## src/rtl/pipeline_pkg.sv

```systemverilog
// ---------------------------------------------------------------------------
// pipeline_pkg
// Shared constants and helpers for the elastic pipeline register.
//   DEF_WIDTH  : default data width of a pipeline stage
//   DEF_DEPTH  : default number of stages
//   cnt_width(): number of bits needed to hold an occupancy of 0..depth
// ---------------------------------------------------------------------------
package pipeline_pkg;

    localparam int DEF_WIDTH = 8;
    localparam int DEF_DEPTH = 2;

    // Occupancy counter width: must represent every value from 0 to depth.
    function automatic int cnt_width(input int depth);
        return $clog2(depth + 1);
    endfunction

endpackage

```

## src/rtl/pipeline_stage.sv

```systemverilog
// ---------------------------------------------------------------------------
// pipeline_stage
// One slot of the elastic pipeline: a data register plus its valid bit.
// Ports:
//   clk, rst_n            : clock, asynchronous active-low reset
//   clear                 : synchronous flush (empties slot, data -> RESET_VAL)
//   up_valid/up_ready/up_data : handshake toward the producer side
//   dn_valid/dn_ready/dn_data : handshake toward the consumer side
// dn_valid and dn_data come straight from the slot registers.
// ---------------------------------------------------------------------------
module pipeline_stage
    import pipeline_pkg::*;
#(
    parameter int               WIDTH     = DEF_WIDTH,
    parameter logic [WIDTH-1:0] RESET_VAL = '0
) (
    input  logic             clk,
    input  logic             rst_n,
    input  logic             clear,
    input  logic             up_valid,
    output logic             up_ready,
    input  logic [WIDTH-1:0] up_data,
    output logic             dn_valid,
    input  logic             dn_ready,
    output logic [WIDTH-1:0] dn_data
);

    logic             vld_q;
    logic             vld_d;
    logic [WIDTH-1:0] data_q;
    logic [WIDTH-1:0] data_d;

    // The slot can take a word when empty, or when its word leaves this cycle.
    assign up_ready = !clear && (!vld_q || dn_ready);
    assign dn_valid = vld_q;
    assign dn_data  = data_q;

    // Next-state for the slot: flush beats load, load beats drain.
    always_comb begin
        vld_d  = vld_q;
        data_d = data_q;
        if (clear) begin
            vld_d  = 1'b0;
            data_d = RESET_VAL;
        end else if (up_valid && up_ready) begin
            // Covers both filling an empty slot and refilling a draining one.
            vld_d  = 1'b1;
            data_d = up_data;
        end else if (vld_q && dn_ready) begin
            // Word leaves with nothing behind it; data is left as-is.
            vld_d  = 1'b0;
        end else begin
            vld_d  = vld_q;
        end
    end

    // Slot registers with asynchronous reset.
    always_ff @(posedge clk or negedge rst_n) begin
        if (!rst_n) begin
            vld_q  <= 1'b0;
            data_q <= RESET_VAL;
        end else begin
            vld_q  <= vld_d;
            data_q <= data_d;
        end
    end

endmodule

```

## src/rtl/pipeline_reg.sv

```systemverilog
// ---------------------------------------------------------------------------
// pipeline_reg
// Elastic pipeline register: DEPTH slots of WIDTH bits with valid/ready at
// both ends, bubble collapsing, synchronous flush and occupancy reporting.
// Ports:
//   clk        : clock, rising edge
//   reset      : asynchronous active-low reset
//   clear      : synchronous flush, active-high, overrides all transfers
//   in_valid/in_ready/in_data    : producer handshake
//   out_valid/out_ready/out_data : consumer handshake (out_data = last slot)
//   count      : registered number of occupied slots (0..DEPTH)
// ---------------------------------------------------------------------------
module pipeline_reg
    import pipeline_pkg::*;
#(
    parameter int               WIDTH     = DEF_WIDTH,
    parameter int               DEPTH     = DEF_DEPTH,
    parameter logic [WIDTH-1:0] RESET_VAL = '0
) (
    input  logic                          clk,
    input  logic                          reset,
    input  logic                          clear,
    input  logic                          in_valid,
    output logic                          in_ready,
    input  logic [WIDTH-1:0]              in_data,
    output logic                          out_valid,
    input  logic                          out_ready,
    output logic [WIDTH-1:0]              out_data,
    output logic [cnt_width(DEPTH)-1:0]   count
);

    localparam int            CW      = cnt_width(DEPTH);
    localparam logic [CW-1:0] CNT_ONE = CW'(1'b1);

    // Per-slot interconnect, index 0 = input side, DEPTH-1 = output side.
    logic             vld_s     [DEPTH];
    logic [WIDTH-1:0] data_s    [DEPTH];
    logic             up_vld_s  [DEPTH];
    logic [WIDTH-1:0] up_dat_s  [DEPTH];
    logic             stg_rdy_s [DEPTH];
    logic             dn_rdy_s  [DEPTH];

    logic             in_xfer_s;
    logic             out_xfer_s;
    logic [CW-1:0]    count_q;
    logic [CW-1:0]    count_d;

    // Downstream-ready for every slot, derived only from the valid registers,
    // out_ready and clear. A slot is blocked exactly when it and every slot
    // after it are full and the consumer is stalled. Building the chain here
    // from register outputs keeps the instances free of a combinational
    // dependency through a shared net.
    always_comb begin : ready_chain
        logic chain_s;
        chain_s = out_ready;
        for (int i = DEPTH - 1; i >= 0; i--) begin
            dn_rdy_s[i] = chain_s;
            chain_s     = !clear && (!vld_s[i] || chain_s);
        end
    end

    for (genvar i = 0; i < DEPTH; i++) begin : g_stage
        if (i == 0) begin : g_head
            assign up_vld_s[i] = in_valid;
            assign up_dat_s[i] = in_data;
        end else begin : g_body
            assign up_vld_s[i] = vld_s[i-1];
            assign up_dat_s[i] = data_s[i-1];
        end

        pipeline_stage #(
            .WIDTH     (WIDTH),
            .RESET_VAL (RESET_VAL)
        ) u_stage (
            .clk      (clk),
            .rst_n    (reset),
            .clear    (clear),
            .up_valid (up_vld_s[i]),
            .up_ready (stg_rdy_s[i]),
            .up_data  (up_dat_s[i]),
            .dn_valid (vld_s[i]),
            .dn_ready (dn_rdy_s[i]),
            .dn_data  (data_s[i])
        );
    end

    // Output is masked during a flush so no word is consumed that cycle.
    assign in_ready  = stg_rdy_s[0];
    assign out_valid = vld_s[DEPTH-1] && !clear;
    assign out_data  = data_s[DEPTH-1];

    assign in_xfer_s  = in_valid && in_ready;
    assign out_xfer_s = out_valid && out_ready;

    // Occupancy next-state: flush wins, simultaneous in/out leaves it unchanged.
    always_comb begin
        count_d = count_q;
        if (clear) begin
            count_d = {CW{1'b0}};
        end else begin
            case ({in_xfer_s, out_xfer_s})
                2'b10:   count_d = count_q + CNT_ONE;
                2'b01:   count_d = count_q - CNT_ONE;
                default: count_d = count_q;
            endcase
        end
    end

    // Occupancy register with asynchronous reset.
    always_ff @(posedge clk or negedge reset) begin
        if (!reset) begin
            count_q <= {CW{1'b0}};
        end else begin
            count_q <= count_d;
        end
    end

    assign count = count_q;

endmodule

```

## config.mk

```make
export PLATFORM = ihp-sg13g2
export DESIGN_NAME = pipeline_reg
export DESIGN_NICKNAME = d
export VERILOG_FILES = /design/src/rtl/pipeline_pkg.sv /design/src/rtl/pipeline_stage.sv /design/src/rtl/pipeline_reg.sv
export SDC_FILE = /design/constraint.sdc
export NUM_CORES = 1
export LEC_CHECK = 0
export ABC_AREA = 0
export BUFFER_PORTS_ARGS = -buffer_cell sg13g2_buf_2
export CORE_AREA = 20 20 83 86
export CTS_BUF_LIST = sg13g2_buf_16
export DETAILED_ROUTE_END_ITERATION = 10
export DIE_AREA = 0 0 103 106
export PLACE_DENSITY = 0.68
export SYNTH_ARGS = -nofsm -noshare
export SYNTH_HDL_FRONTEND = slang
export SYNTH_SLANG_ARGS = --single-unit
```

## constraint.sdc

```tcl
create_clock -name clk -period 2.1 [get_ports clk]
set_input_delay 0.105 -clock clk [delete_from_list [all_inputs] [get_ports clk]]
set_output_delay 0.105 -clock clk [all_outputs]
set_load 0.005 [all_outputs]
```

== Yosys cells after proc, flatten, opt, wreduce, memory -nomap -nowiden ==
Cells that the tools add are included.
Cells by class
  reductions and logical operators: 17
  $add $sub $neg: 2
  equality and inequality tests: 2
  mux-type cells: 12
Operators with widths (number)
  $mux W8: 4
  $reduce_bool A3 Y1: 3
  $logic_and A1 B1 Y1: 7
  $mux W1: 6
  $pmux W2 S2: 1
  $reduce_bool A2 Y1: 2
  $logic_not A1 Y1: 3
  $add A2 B1 Y2 const B: 1
  $eq A2 B1 Y1 const B: 1
  $eq A2 B2 Y1 const B: 1
  $logic_or A1 B1 Y1: 2
  $mux W2: 1
  $sub A2 B1 Y2 const B: 1
Word-level totals
  bits in registers: 20
  bits of input ports: 13

== Longest topological paths before layout ==
Gate-level depths: netlist (run 1).
  word-level depth: 9
  mapped depth: 5
  gate-level depth less buffers: 4

== Modules after synthesis ==
A second synthesis (run 1) with hierarchy kept.
Unflattened totals
  cells, all modules: 98
  area total of the unflattened synthesis: 1885.2 µm²
Modules (own cells, without submodules)
  pipeline_stage: cells an instance 41, area an instance 820.1 µm², times used 2
  pipeline_reg: cells an instance 16, area an instance 244.9 µm², times used 1

== Worst setup path before layout (run 1) ==
OpenSTA, ideal clock, no wires.
  path type: reg-to-reg
  start: register g_stage[0].u_stage.vld_q
  end: register g_stage[0].u_stage.data_q[0]
  path slack: 1.290 ns
  arrival time: 0.687 ns
  period minus slack after synthesis: 0.810 ns
  stages on the path, launching flop included: 6
  cell sequence: dfrbpq_1 > nand3b_1 > nand2_2 > buf_8 > mux2_1 > nor2b_1
Between the ends
  cells in the longest elaborated chain, start to end: 5
RTL lines
  start: declaration: line pipeline_stage.sv:28  | logic vld_q;
  start signal: assignment: line pipeline_stage.sv:63  | vld_q <= vld_d;
  $logic_not A1 Y1: line pipeline_stage.sv:34  | assign up_ready = !clear && (!vld_q || dn_ready);
  $logic_or A1 B1 Y1: line pipeline_stage.sv:34
  $logic_and A1 B1 Y1: line pipeline_stage.sv:34
  $logic_and A1 B1 Y1: line pipeline_stage.sv:45  | end else if (up_valid && up_ready) begin
  $reduce_bool A2 Y1 (no line)
  end signal: assignment: line pipeline_stage.sv:64  | data_q <= data_d;
  end: declaration: line pipeline_stage.sv:30  | logic [WIDTH-1:0] data_q;
Every way passes these cells.
A chain may end at the register's enable or synchronous reset.

== Final worst setup path (run 1) ==
Same ends and word-level chain as after synthesis.

==> results of run 1 <==
## stage by stage
stage	setup slack (ns)	hold WS (ns)	cells	cell area, sq um
floorplan	1.29	0.202	94	1720
global placement	1.11	0.282	112	1870
detailed placement	1.08	0.284	112	1870
CTS	1.05	0.141	117	2100
global route	0.972	0.151	117	2100
finish	1.06	0.146	117	2100
## worst max-delay path, stage by stage, from the launching register on
cell and delay (ns):
dfrbpq_1 0.21, nand3b_1 0.18, nand2_2 0.10, buf_1 0.18, mux2_1 0.19, nor2b_1 0.07
## logic make-up (layout without fill, tap and decap cells)
group,after synthesis,in the layout
and+or+nand+nor,37,37
DFF,20,20
buffers and inverters,14,37
AOI/OAI and AO/OA,13,13
muxes,8,8
xor gates and xnor gates,2,2
## cell usage after synthesis (2+ instances only)
master	instances	area [sq um]
dfrbpq_1	20	980
nand2_1	18	131
a21oi_1	11	99.8
buf_1	11	79.8
nor2b_1	10	90.7
mux2_2	7	140
inv_1	2	10.9
nand3_1	2	18.1
## state kept, by name, indices dropped and copies added (netlist names)
| register | flops |
|---|---|
| g_stage.u_stage.dn_data | 16 |
| count | 2 |
| g_stage.u_stage.dn_valid | 2 |
## metal layers
metal / vias to the layer above / wire length, um / GRT usage [%]
Metal1: 366 / - / -
Metal2: 273 / 1500 / 10.3
Metal3: 0 / 1200 / 6.02
Metal4: 0 / 0 / 0
Metal5: - / 0 / 0
## placed cells by master (no fill, tap or decap)
cell,n
buf_2,24
dfrbpq_1,20
nand2_1,18
a21oi_1,11
nor2b_1,10
mux2_2,7
buf_1,6
buf_16,5
inv_1,2
nand3_1,2
nand3b_1,1
nor2b_2,1
nand2_2,1
mux2_1,1
nand2b_1,1
and2_1,1
xor2_1,1
xnor2_1,1
nor2_1,1
o21ai_1,1
or3_1,1
a21o_1,1
## worst paths after layout
check	to	from
worst max-delay path	g_stage[0].u_stage.dn_data[0]	g_stage[0].u_stage.dn_valid
worst min-delay path	g_stage[0].u_stage.dn_valid	in_valid
worst max register to register	g_stage[0].u_stage.dn_data[0]	g_stage[0].u_stage.dn_valid
worst min register to register	g_stage[1].u_stage.dn_data[5]	g_stage[0].u_stage.dn_data[5]
max in group asynchronous	g_stage[1].u_stage.dn_data[6]	reset
min in group asynchronous	g_stage[0].u_stage.dn_valid	reset
## cell type report
cell class,count,area share [%]
clock buffer,5,10.8
sequential,20,46.6
inverter,2,0.518
multi-input combinational,60,29.6
timing repair buffer,30,12.4
## power by group through the flow
stage / sequential (mW) / clock [mW] / combinational (mW)
6_report: 0.550 / 0.458 / 0.0601
4_1_cts: 0.550 / 0.463 / 0.0617
2_1_floorplan: 0.551 / 0 / 0.0387
5_1_grt: 0.552 / 0.474 / 0.0671
3_3_place_gp: 0.553 / 0 / 0.0603
3_5_place_dp: 0.553 / 0 / 0.0610
==> metrics.md, run 1 <==
| Metric | Value |
|---|---|
| Status | `finished, final reports clean` |
| CP Data Arrival Time | `1.05 ns` |
| Number of synthesized register bits | `20` |
| Maxcap violations | `0` |
| Combinational Power Share | `5.6%` |
| Part of the power in registers | `51.5%` |
| Post-DP HPWL | `2.13 mm` |
| Largest family of logic cells by synthesized area | `simple AND/OR/NAND/NOR gates` |
| # setup viols final | `0` |
| Dominant synthesized flop cell | `dfrbpq_1` |
| Layout Utilization | `55.7%` |
| First-pass GRT wire length | `4.41 mm` |
| Worst Path Required | `2.11 ns` |
| CTS root buf | `buf_16` |
| Reg area | `980 sq um` |
| Crit end category | `register` |
| Hold violation count in the final report | `0` |
| Clock group share of total power | `42.9%` |
| Path depth of the worst reg2reg path | `5` |
| Total CTS buffers | `5` |
| Leak | `120 nW` |
| Synth-to-layout area growth | `22.4%` |
| CP Launch Type | `register` |
| Synth Instances | `94` |
| Rows | `16` |
| Initial antenna violation count | `0` |
| Unrepaired setup endpoints after global routing | `no` |
| Clk sink count | `20` |
| Hold WC Path Type | `in2reg` |
| Core region area | `3770 sq um` |
| Synthesized cell area | `1720 sq um` |
| Mux contribution to synthesized area | `9.20%` |
| VDD IR-drop max | `0.00187 V` |
| Area of the multi-input gates | `622 sq um` |
| Tot GR Track Use | `3.91%` |
| Die Span X | `103 um` |
| Gates resized, CTS repair | `0` |
| Routed via count | `639` |
| Clock-pin slew on the worst setup and hold paths | `0.02 ns` |
| Sw Ratio | `13.7%` |
| Final setup skew | `0.00154 ns` |
| Synthesized Nets | `107` |
| Yosys warnings | `1` |
| Antenna-violating nets left | `0` |
| Residual DRC | `0` |
| TritonCTS clock tree | `built` |
| Slew HR | `91.5%` |
| Worst slew pin tran | `0.214 ns` |
| Fin crit period | `1.04 ns` |
| Period Utilization, post-route | `49.5%` |
| Total power | `1.07 mW` |
| Avg Cell Area, Syn | `18.3 sq um` |
| NetSw | `146 uW` |
| IO buf count | `24` |
| Compound-Gate Fraction of Synth Area | `7.08%` |
| Pwr per Cell Area | `508 nW/um^2` |
| Cell variety after synth | `21` |
| WL final | `2.70 mm` |
| Tap cell count | `0` |
| Sequential area share after synthesis | `57.1%` |
| FILL cells | `208` |
| CTS Hold Bufs | `0` |
| RD Place Congestion | `0.511` |
| Max Clk Rate | `962 MHz` |
| Final-stage net count | `132` |
| Initial Utilization | `45.5%` |
| Simple-gate share of the synthesized area | `18.3%` |
| Die ar. | `10900 sq um` |
| WHS Path Cells | `3` |
| Inserted Diodes | `0` |
| Setup CP Type | `reg2reg` |
| Grt ovf | `0` |
| WL/cell | `23.1 um` |
| Drt pass-1 iters | `4` |
| Skew-Pair Late Insertion Delay | `0.13 ns` |
| H-tree depth | `2` |
| I/O pin count | `25` |
| Via density | `5.46` |
| Worst reg2reg setup slack | `1.06 ns` |
| Post-CTS Setup Bufs | `0` |
| Max-fanout violation count | `0` |
| Clock Path Buffers | `2` |
| Largest net degree at the start of global routing | `9` |
| Die Ht | `106 um` |
| Drt first-iter violations | `33` |
| Internal Power | `922 uW` |
| XOR/XNOR share of the synthesized area | `1.69%` |
| Max FO, Critical Path | `6` |
| Fin Setup TNS | `0 ns` |
| Vias in the first global route | `717` |
| Slew Limit Fails | `0` |
| Layout cell share with drive strength beyond 1 | `32.5%` |
(Power assumes the default switching activity.)
==> run 2, diff against run 1 <==
--- a/config.mk
+++ b/config.mk
@@ -11,7 +11,7 @@
 export CTS_BUF_LIST = sg13g2_buf_16
 export DETAILED_ROUTE_END_ITERATION = 10
 export DIE_AREA = 0 0 103 106
-export PLACE_DENSITY = 0.68
+export PLACE_DENSITY = 0.7
 export SYNTH_ARGS = -nofsm -noshare
 export SYNTH_HDL_FRONTEND = slang
 export SYNTH_SLANG_ARGS = --single-unit
==> constraint.sdc (replaced) <==
create_clock -name clk -period 0.9 [get_ports clk]
set_input_delay 0.045 -clock clk [delete_from_list [all_inputs] [get_ports clk]]
set_output_delay 0.045 -clock clk [all_outputs]
set_load 0.005 [all_outputs]
==> metrics.md, run 2 (synthesized netlist as in run 1, its figures left out) <==
| Metric | Value |
|---|---|
| Clock Path Buffers | `2 (unchanged)` |
| Worst slew pin tran | `0.218 ns (+0.00464 ns)` |
| Slew HR | `91.3% (-0.18 points)` |
| Setup CP Type | `reg2reg` |
| TritonCTS clock tree | `built` |
| Total CTS buffers | `5 (unchanged)` |
| # setup viols final | `0 (unchanged)` |
| Placed insts | `115 (+2.7%)` |
| Design area | `2170 sq um (+3.2%)` |
| Synth-to-layout area growth | `26.3%` |
| Layout Utilization | `57.5% (+1.8 points)` |
| Non-filler cells, final | `123 (+5.1%)` |
| Initial Utilization | `45.5% (unchanged)` |
| Final setup skew | `0.000862 ns (-0.000679 ns)` |
| Unrepaired setup endpoints after global routing | `no` |
| DP Worst Slack | `0.0638 ns (-1.01 ns)` |
| Fin crit period | `0.825 ns (-0.215 ns)` |
| Max FO, Critical Path | `4 (-2)` |
| Vias in the first global route | `706 (-1.5%)` |
| Maxcap violations | `0 (unchanged)` |
| Top Usage Layer GRT | `Metal2` |
| CP Launch Type | `register` |
| Tot GR Track Use | `4.07% (+0.15 points)` |
| VDD IR-drop max | `0.00480 V (+160%)` |
| Total power | `2.52 mW (+140%)` |
| Die Span X | `103 um (unchanged)` |
| Tap cell count | `0 (unchanged)` |
| Status | `finished, final reports clean` |
| FILL cells | `200 (-3.8%)` |
| Metal3 Use GR | `5.63% (-0.39 points)` |
| Period Utilization, post-route | `91.6% (+42 points)` |
| Crit end category | `register` |
| Skew-Pair Late Insertion Delay | `0.13 ns (about the same)` |
| Metal2 wire length | `1.63 mm (+8.6%)` |
| Die Ht | `106 um (unchanged)` |
| WL/cell | `22.8 um (-1.2%)` |
| Rows | `16 (unchanged)` |
| Final WS setup | `0.0753 ns (-0.985 ns)` |
| IO buf count | `24 (unchanged)` |
| WL final | `2.81 mm (+3.8%)` |
| RD Place Congestion | `0.491 (-3.8%)` |
| Leak | `117 nW (-2.1%)` |
| Largest net degree at the start of global routing | `9 (unchanged)` |
| CP Data Arrival Time | `0.83 ns (-0.22 ns)` |
| Max Clk Rate | `1210 MHz (+26%)` |
| Metal4 Track Usage GR | `0% (unchanged)` |
| Max-fanout violation count | `0 (unchanged)` |
| H-tree depth | `2 (unchanged)` |
| Clock-pin slew on the worst setup and hold paths | `0.02 ns (about the same)` |
| Inserted Diodes | `0 (unchanged)` |
| Placed Area | `1900 sq um (+1.3%)` |
| Hold violation count in the final report | `0 (unchanged)` |
| Fin Setup TNS | `0 ns (unchanged)` |
| Drt first-iter violations | `22 (-33%)` |
| Worst reg2reg setup slack | `0.08 ns (-0.99 ns)` |
| Worst Path Required | `0.91 ns (-1.20 ns)` |
| Most frequent cells in the layout | `25 x buf_2, 20 x dfrbpq_1, 17 x nand2_1, 11 x a21oi_1` |
| Routed via count | `681 (+6.6%)` |
| Slew Limit Fails | `0 (unchanged)` |
| Die ar. | `10900 sq um (unchanged)` |
| Metal3 Routed Length | `1.15 mm (-4.4%)` |
| Pwr per Cell Area | `1160 nW/um^2 (+130%)` |
| Most common cell after layout, fill and taps aside | `buf_2` |
| Hold slack | `0.0708 ns (-0.0754 ns)` |
| Core region area | `3770 sq um (unchanged)` |
| Clk sink count | `20 (unchanged)` |
| Grt ovf | `0 (unchanged)` |
| Largest register FFs | `16 (unchanged)` |
| GRT Metal2 Usage | `11.5% (+1.3 points)` |
| Final-stage net count | `138 (+4.5%)` |
| Residual DRC | `0 (unchanged)` |
| I/O pin count | `25 (unchanged)` |
| CTS root buf | `buf_16` |
| CTS Hold Bufs | `0 (unchanged)` |
| Routed wl Metal4 | `28 um (+28 um)` |
| First-pass GRT wire length | `4.57 mm (+3.8%)` |
| Initial antenna violation count | `0 (unchanged)` |
| Layout cell share with drive strength beyond 1 | `34.1% (+1.7 points)` |
| Drt pass-1 iters | `2 (-2)` |
| Hold WC Path Type | `in2reg` |
| Via density | `5.54 (+1.4%)` |
| Post-DP HPWL | `2.17 mm (+2.1%)` |
| Antenna-violating nets left | `0 (unchanged)` |
-- run 2: cell types whose count changed in the layout (fill, tap and decap cells not counted), sizes merged --
cell / change
buf: +6
-- run 2: layout make-up --
class,count,area [sq um],share of cell area (%)
clock buffer,5,227,10.5
inverter,2,10.9,0.502
multi-input combinational,60,628,29.0
sequential,20,980,45.2
timing repair buffer,36,323,14.9
-- run 2: per-layer routing --
layer	share of wire, %	vias up
Metal5	0	-
Metal4	1.0	0
Metal3	41	8
Metal2	58	301
Metal1	-	372
-- run 2: what timing repair did --
item	in CTS	in global routing
endpoints found under the setup margin	0	6
resized for setup	0	2
setup buffers	0	3
-- run 2: worst paths after layout --
check | startpoint | end | cells past startpoint
worst max-delay path | g_stage[1].u_stage.dn_valid | count[1] | 5
worst min-delay path | clear | g_stage[0].u_stage.dn_valid | 2
worst max register to register | g_stage[1].u_stage.dn_valid | count[1] | 5
worst min register to register | g_stage[0].u_stage.dn_data[4] | g_stage[1].u_stage.dn_data[4] | 2
max in group asynchronous | reset | g_stage[0].u_stage.dn_data[7] | 2
min in group asynchronous | reset | g_stage[0].u_stage.dn_valid | 1
-- run 2: worst max-delay path, stage by stage, from the launching register on --
cell,delay (ns)
dfrbpq_1,0.17
buf_1,0.10
nand2_1,0.09
or3_1,0.15
a21o_1,0.12
a21oi_1,0.06
-- run 2: report_power, final --
group	internal [mW]	switching (mW)
sequential	1.26	0.0165
combinational	0.0879	0.0664
clock	0.807	0.275
total	2.16	0.358
==> run 3, diff against run 2 <==
--- a/config.mk
+++ b/config.mk
@@ -12,6 +12,7 @@
 export DETAILED_ROUTE_END_ITERATION = 10
 export DIE_AREA = 0 0 103 106
 export PLACE_DENSITY = 0.7
+export SETUP_SLACK_MARGIN = 0.1
 export SYNTH_ARGS = -nofsm -noshare
 export SYNTH_HDL_FRONTEND = slang
 export SYNTH_SLANG_ARGS = --single-unit
==> metrics.md, run 3 (synthesized netlist as in run 1, its figures left out) <==
| Metric | Value |
|---|---|
| TritonCTS clock tree | `built` |
| Max-fanout violation count | `0 (unchanged)` |
| WL/cell | `22.4 um (-1.6%)` |
| Final setup skew | `0.000511 ns (-0.000351 ns)` |
| Die Ht | `106 um (unchanged)` |
| Leak | `111 nW (-5.0%)` |
| Most common cell after layout, fill and taps aside | `buf_2` |
| Hold WC Path Type | `in2reg` |
| Slew HR | `91.4% (+0.13 points)` |
| Metal2 wire length | `1.70 mm (+4.2%)` |
| Drt first-iter violations | `38 (+73%)` |
| Worst Path Buf+Inv | `1 (unchanged)` |
| Hold violation count in the final report | `0 (unchanged)` |
| Worst slew pin tran | `0.215 ns (-0.00318 ns)` |
| IO buf count | `24 (unchanged)` |
| Worst Path Required | `0.90 ns (about the same)` |
| Layout Utilization | `58.8% (+1.3 points)` |
| Max Clk Rate | `1260 MHz (+3.9%)` |
| Fin Setup TNS | `0 ns (unchanged)` |
| Synth-to-layout area growth | `29.2%` |
| Period Utilization, post-route | `88.2% (-3.4 points)` |
| Core region area | `3770 sq um (unchanged)` |
| RD Place Congestion | `0.508 (+3.4%)` |
| Routed via count | `681 (unchanged)` |
| H-tree depth | `2 (unchanged)` |
| Final-stage net count | `141 (+2.2%)` |
| Drt pass-1 iters | `4 (+2)` |
| Rows | `16 (unchanged)` |
| Tot GR Track Use | `4.05% (-0.019 points)` |
| Post-DP HPWL | `2.22 mm (+2.0%)` |
| Clock Path Buffers | `2 (unchanged)` |
| I/O pin count | `25 (unchanged)` |
| WL final | `2.87 mm (+2.4%)` |
| Slew Limit Fails | `0 (unchanged)` |
| Total CTS buffers | `5 (unchanged)` |
| VDD IR-drop max | `0.00616 V (+28%)` |
| Inserted Diodes | `0 (unchanged)` |
| Setup CP Type | `reg2reg` |
| Metal3 Routed Length | `1.16 mm (+0.43%)` |
| Layout cell share with drive strength beyond 1 | `40.6% (+6.5 points)` |
| Fin crit period | `0.794 ns (-0.0307 ns)` |
| Non-filler cells, final | `128 (+4.1%)` |
| Largest net degree at the start of global routing | `9 (unchanged)` |
| Unrepaired setup endpoints after global routing | `yes` |
| Clock-pin slew on the worst setup and hold paths | `0.02 ns (about the same)` |
| Reg area | `983 sq um (+0.37%)` |
| Skew-Pair Late Insertion Delay | `0.13 ns (about the same)` |
| Initial Utilization | `45.5% (unchanged)` |
| Die Span X | `103 um (unchanged)` |
| Placed Area | `1900 sq um (about the same)` |
| CP Launch Type | `register` |
| Via density | `5.32 (-3.9%)` |
| Grt ovf | `0 (unchanged)` |
| Pwr per Cell Area | `1140 nW/um^2 (-1.4%)` |
| Tap cell count | `0 (unchanged)` |
| Die ar. | `10900 sq um (unchanged)` |
| CP max stage cell | `dfrbpq_2` |
| CTS root buf | `buf_16` |
| FILL cells | `208 (+4.0%)` |
| CP delay by family, top | `simple AND/OR/NAND/NOR gates` |
| Antenna-violating nets left | `0 (unchanged)` |
| Most frequent cells in the layout | `27 x buf_2, 18 x dfrbpq_1, 12 x buf_1, 11 x a21oi_1` |
| Largest register FFs | `16 (unchanged)` |
| Placed insts | `115 (unchanged)` |
| First-pass GRT wire length | `4.59 mm (+0.46%)` |
| Worst-path cell chain | `buf_1 > nand2b_1 > nand2_2 > nand2_1 > a21oi_1` |
| Vias in the first global route | `754 (+6.8%)` |
| Status | `finished, final reports clean` |
| Max FO, Critical Path | `8 (+4)` |
| Area of the multi-input gates | `653 sq um (+4.0%)` |
| Worst reg2reg setup slack | `0.11 ns (+0.03 ns)` |
| CP peak stage delay | `0.19 ns (+0.02 ns)` |
| Initial antenna violation count | `0 (unchanged)` |
| Maxcap violations | `0 (unchanged)` |
| CP Data Arrival Time | `0.80 ns (-0.03 ns)` |
| Design area | `2220 sq um (+2.3%)` |
| # setup viols final | `0 (unchanged)` |
| Residual DRC | `0 (unchanged)` |
| Clk sink count | `20 (unchanged)` |
| Crit end category | `register` |
| Routed wl Metal4 | `21 um (-25%)` |
[run 3: repair_timing]
| item | in CTS | in global routing |
|---|---|---|
| hold buffers | 0 | 0 |
| gates cloned | 0 | 0 |
| endpoints found under the setup margin | 6 | 17 |
| gates resized for setup | 3 | 9 |
| pin swaps | 1 | 4 |
| setup buffers | 2 | 4 |
[run 3: metrics by stage]
stage	power, mW	setup WS, ns	hold slack [ns]
global route	2.61	0.0163	0.0977
detailed placement	1.44	0.0572	0.223
CTS	2.55	0.0753	0.0837
floorplan	1.38	0.108	0.142
global placement	1.43	0.0789	0.221
finish	2.54	0.106	0.0872
[run 3: cell type report]
cell class	count	share of cell area, %
inverters	2	0.491
multi-input cells	60	29.5
repair buffers	39	15.0
clock buffers	5	10.2
clock inverters	2	0.491
flip-flops and latches	20	44.4
[run 3: final timing paths]
check                                           endpoint                           from  cells after the start
setup / recovery           g_stage[1].u_stage.dn_data[4]    g_stage[1].u_stage.dn_valid                      5
hold / removal                                  count[1]                          clear                      2
max in group asynchronous  g_stage[1].u_stage.dn_data[6]                          reset                      2
hold reg to reg            g_stage[1].u_stage.dn_data[7]  g_stage[0].u_stage.dn_data[7]                      2
min in group asynchronous                       count[1]                          reset                      1
setup reg to reg           g_stage[1].u_stage.dn_data[4]    g_stage[1].u_stage.dn_valid                      5
[run 3: metal layers]
layer   track usage (%)  share of wire (%)
Metal2             11.7                 59
Metal4                0               0.73
Metal3             5.46                 40
Metal5                0                  0
[run 3: where the power goes]
part	switching [mW]	internal, mW
Sequential	0.0179	1.27
Clock	0.285	0.814
Combinational	0.0670	0.0876
Total	0.370	2.17
[run 3: worst reg2reg max path, stage delays in order, from the launching register on]
cell      delay [ns]
dfrbpq_2        0.19
buf_1           0.08
nand2b_1        0.11
nand2_2         0.13
nand2_1         0.08
a21oi_1         0.08
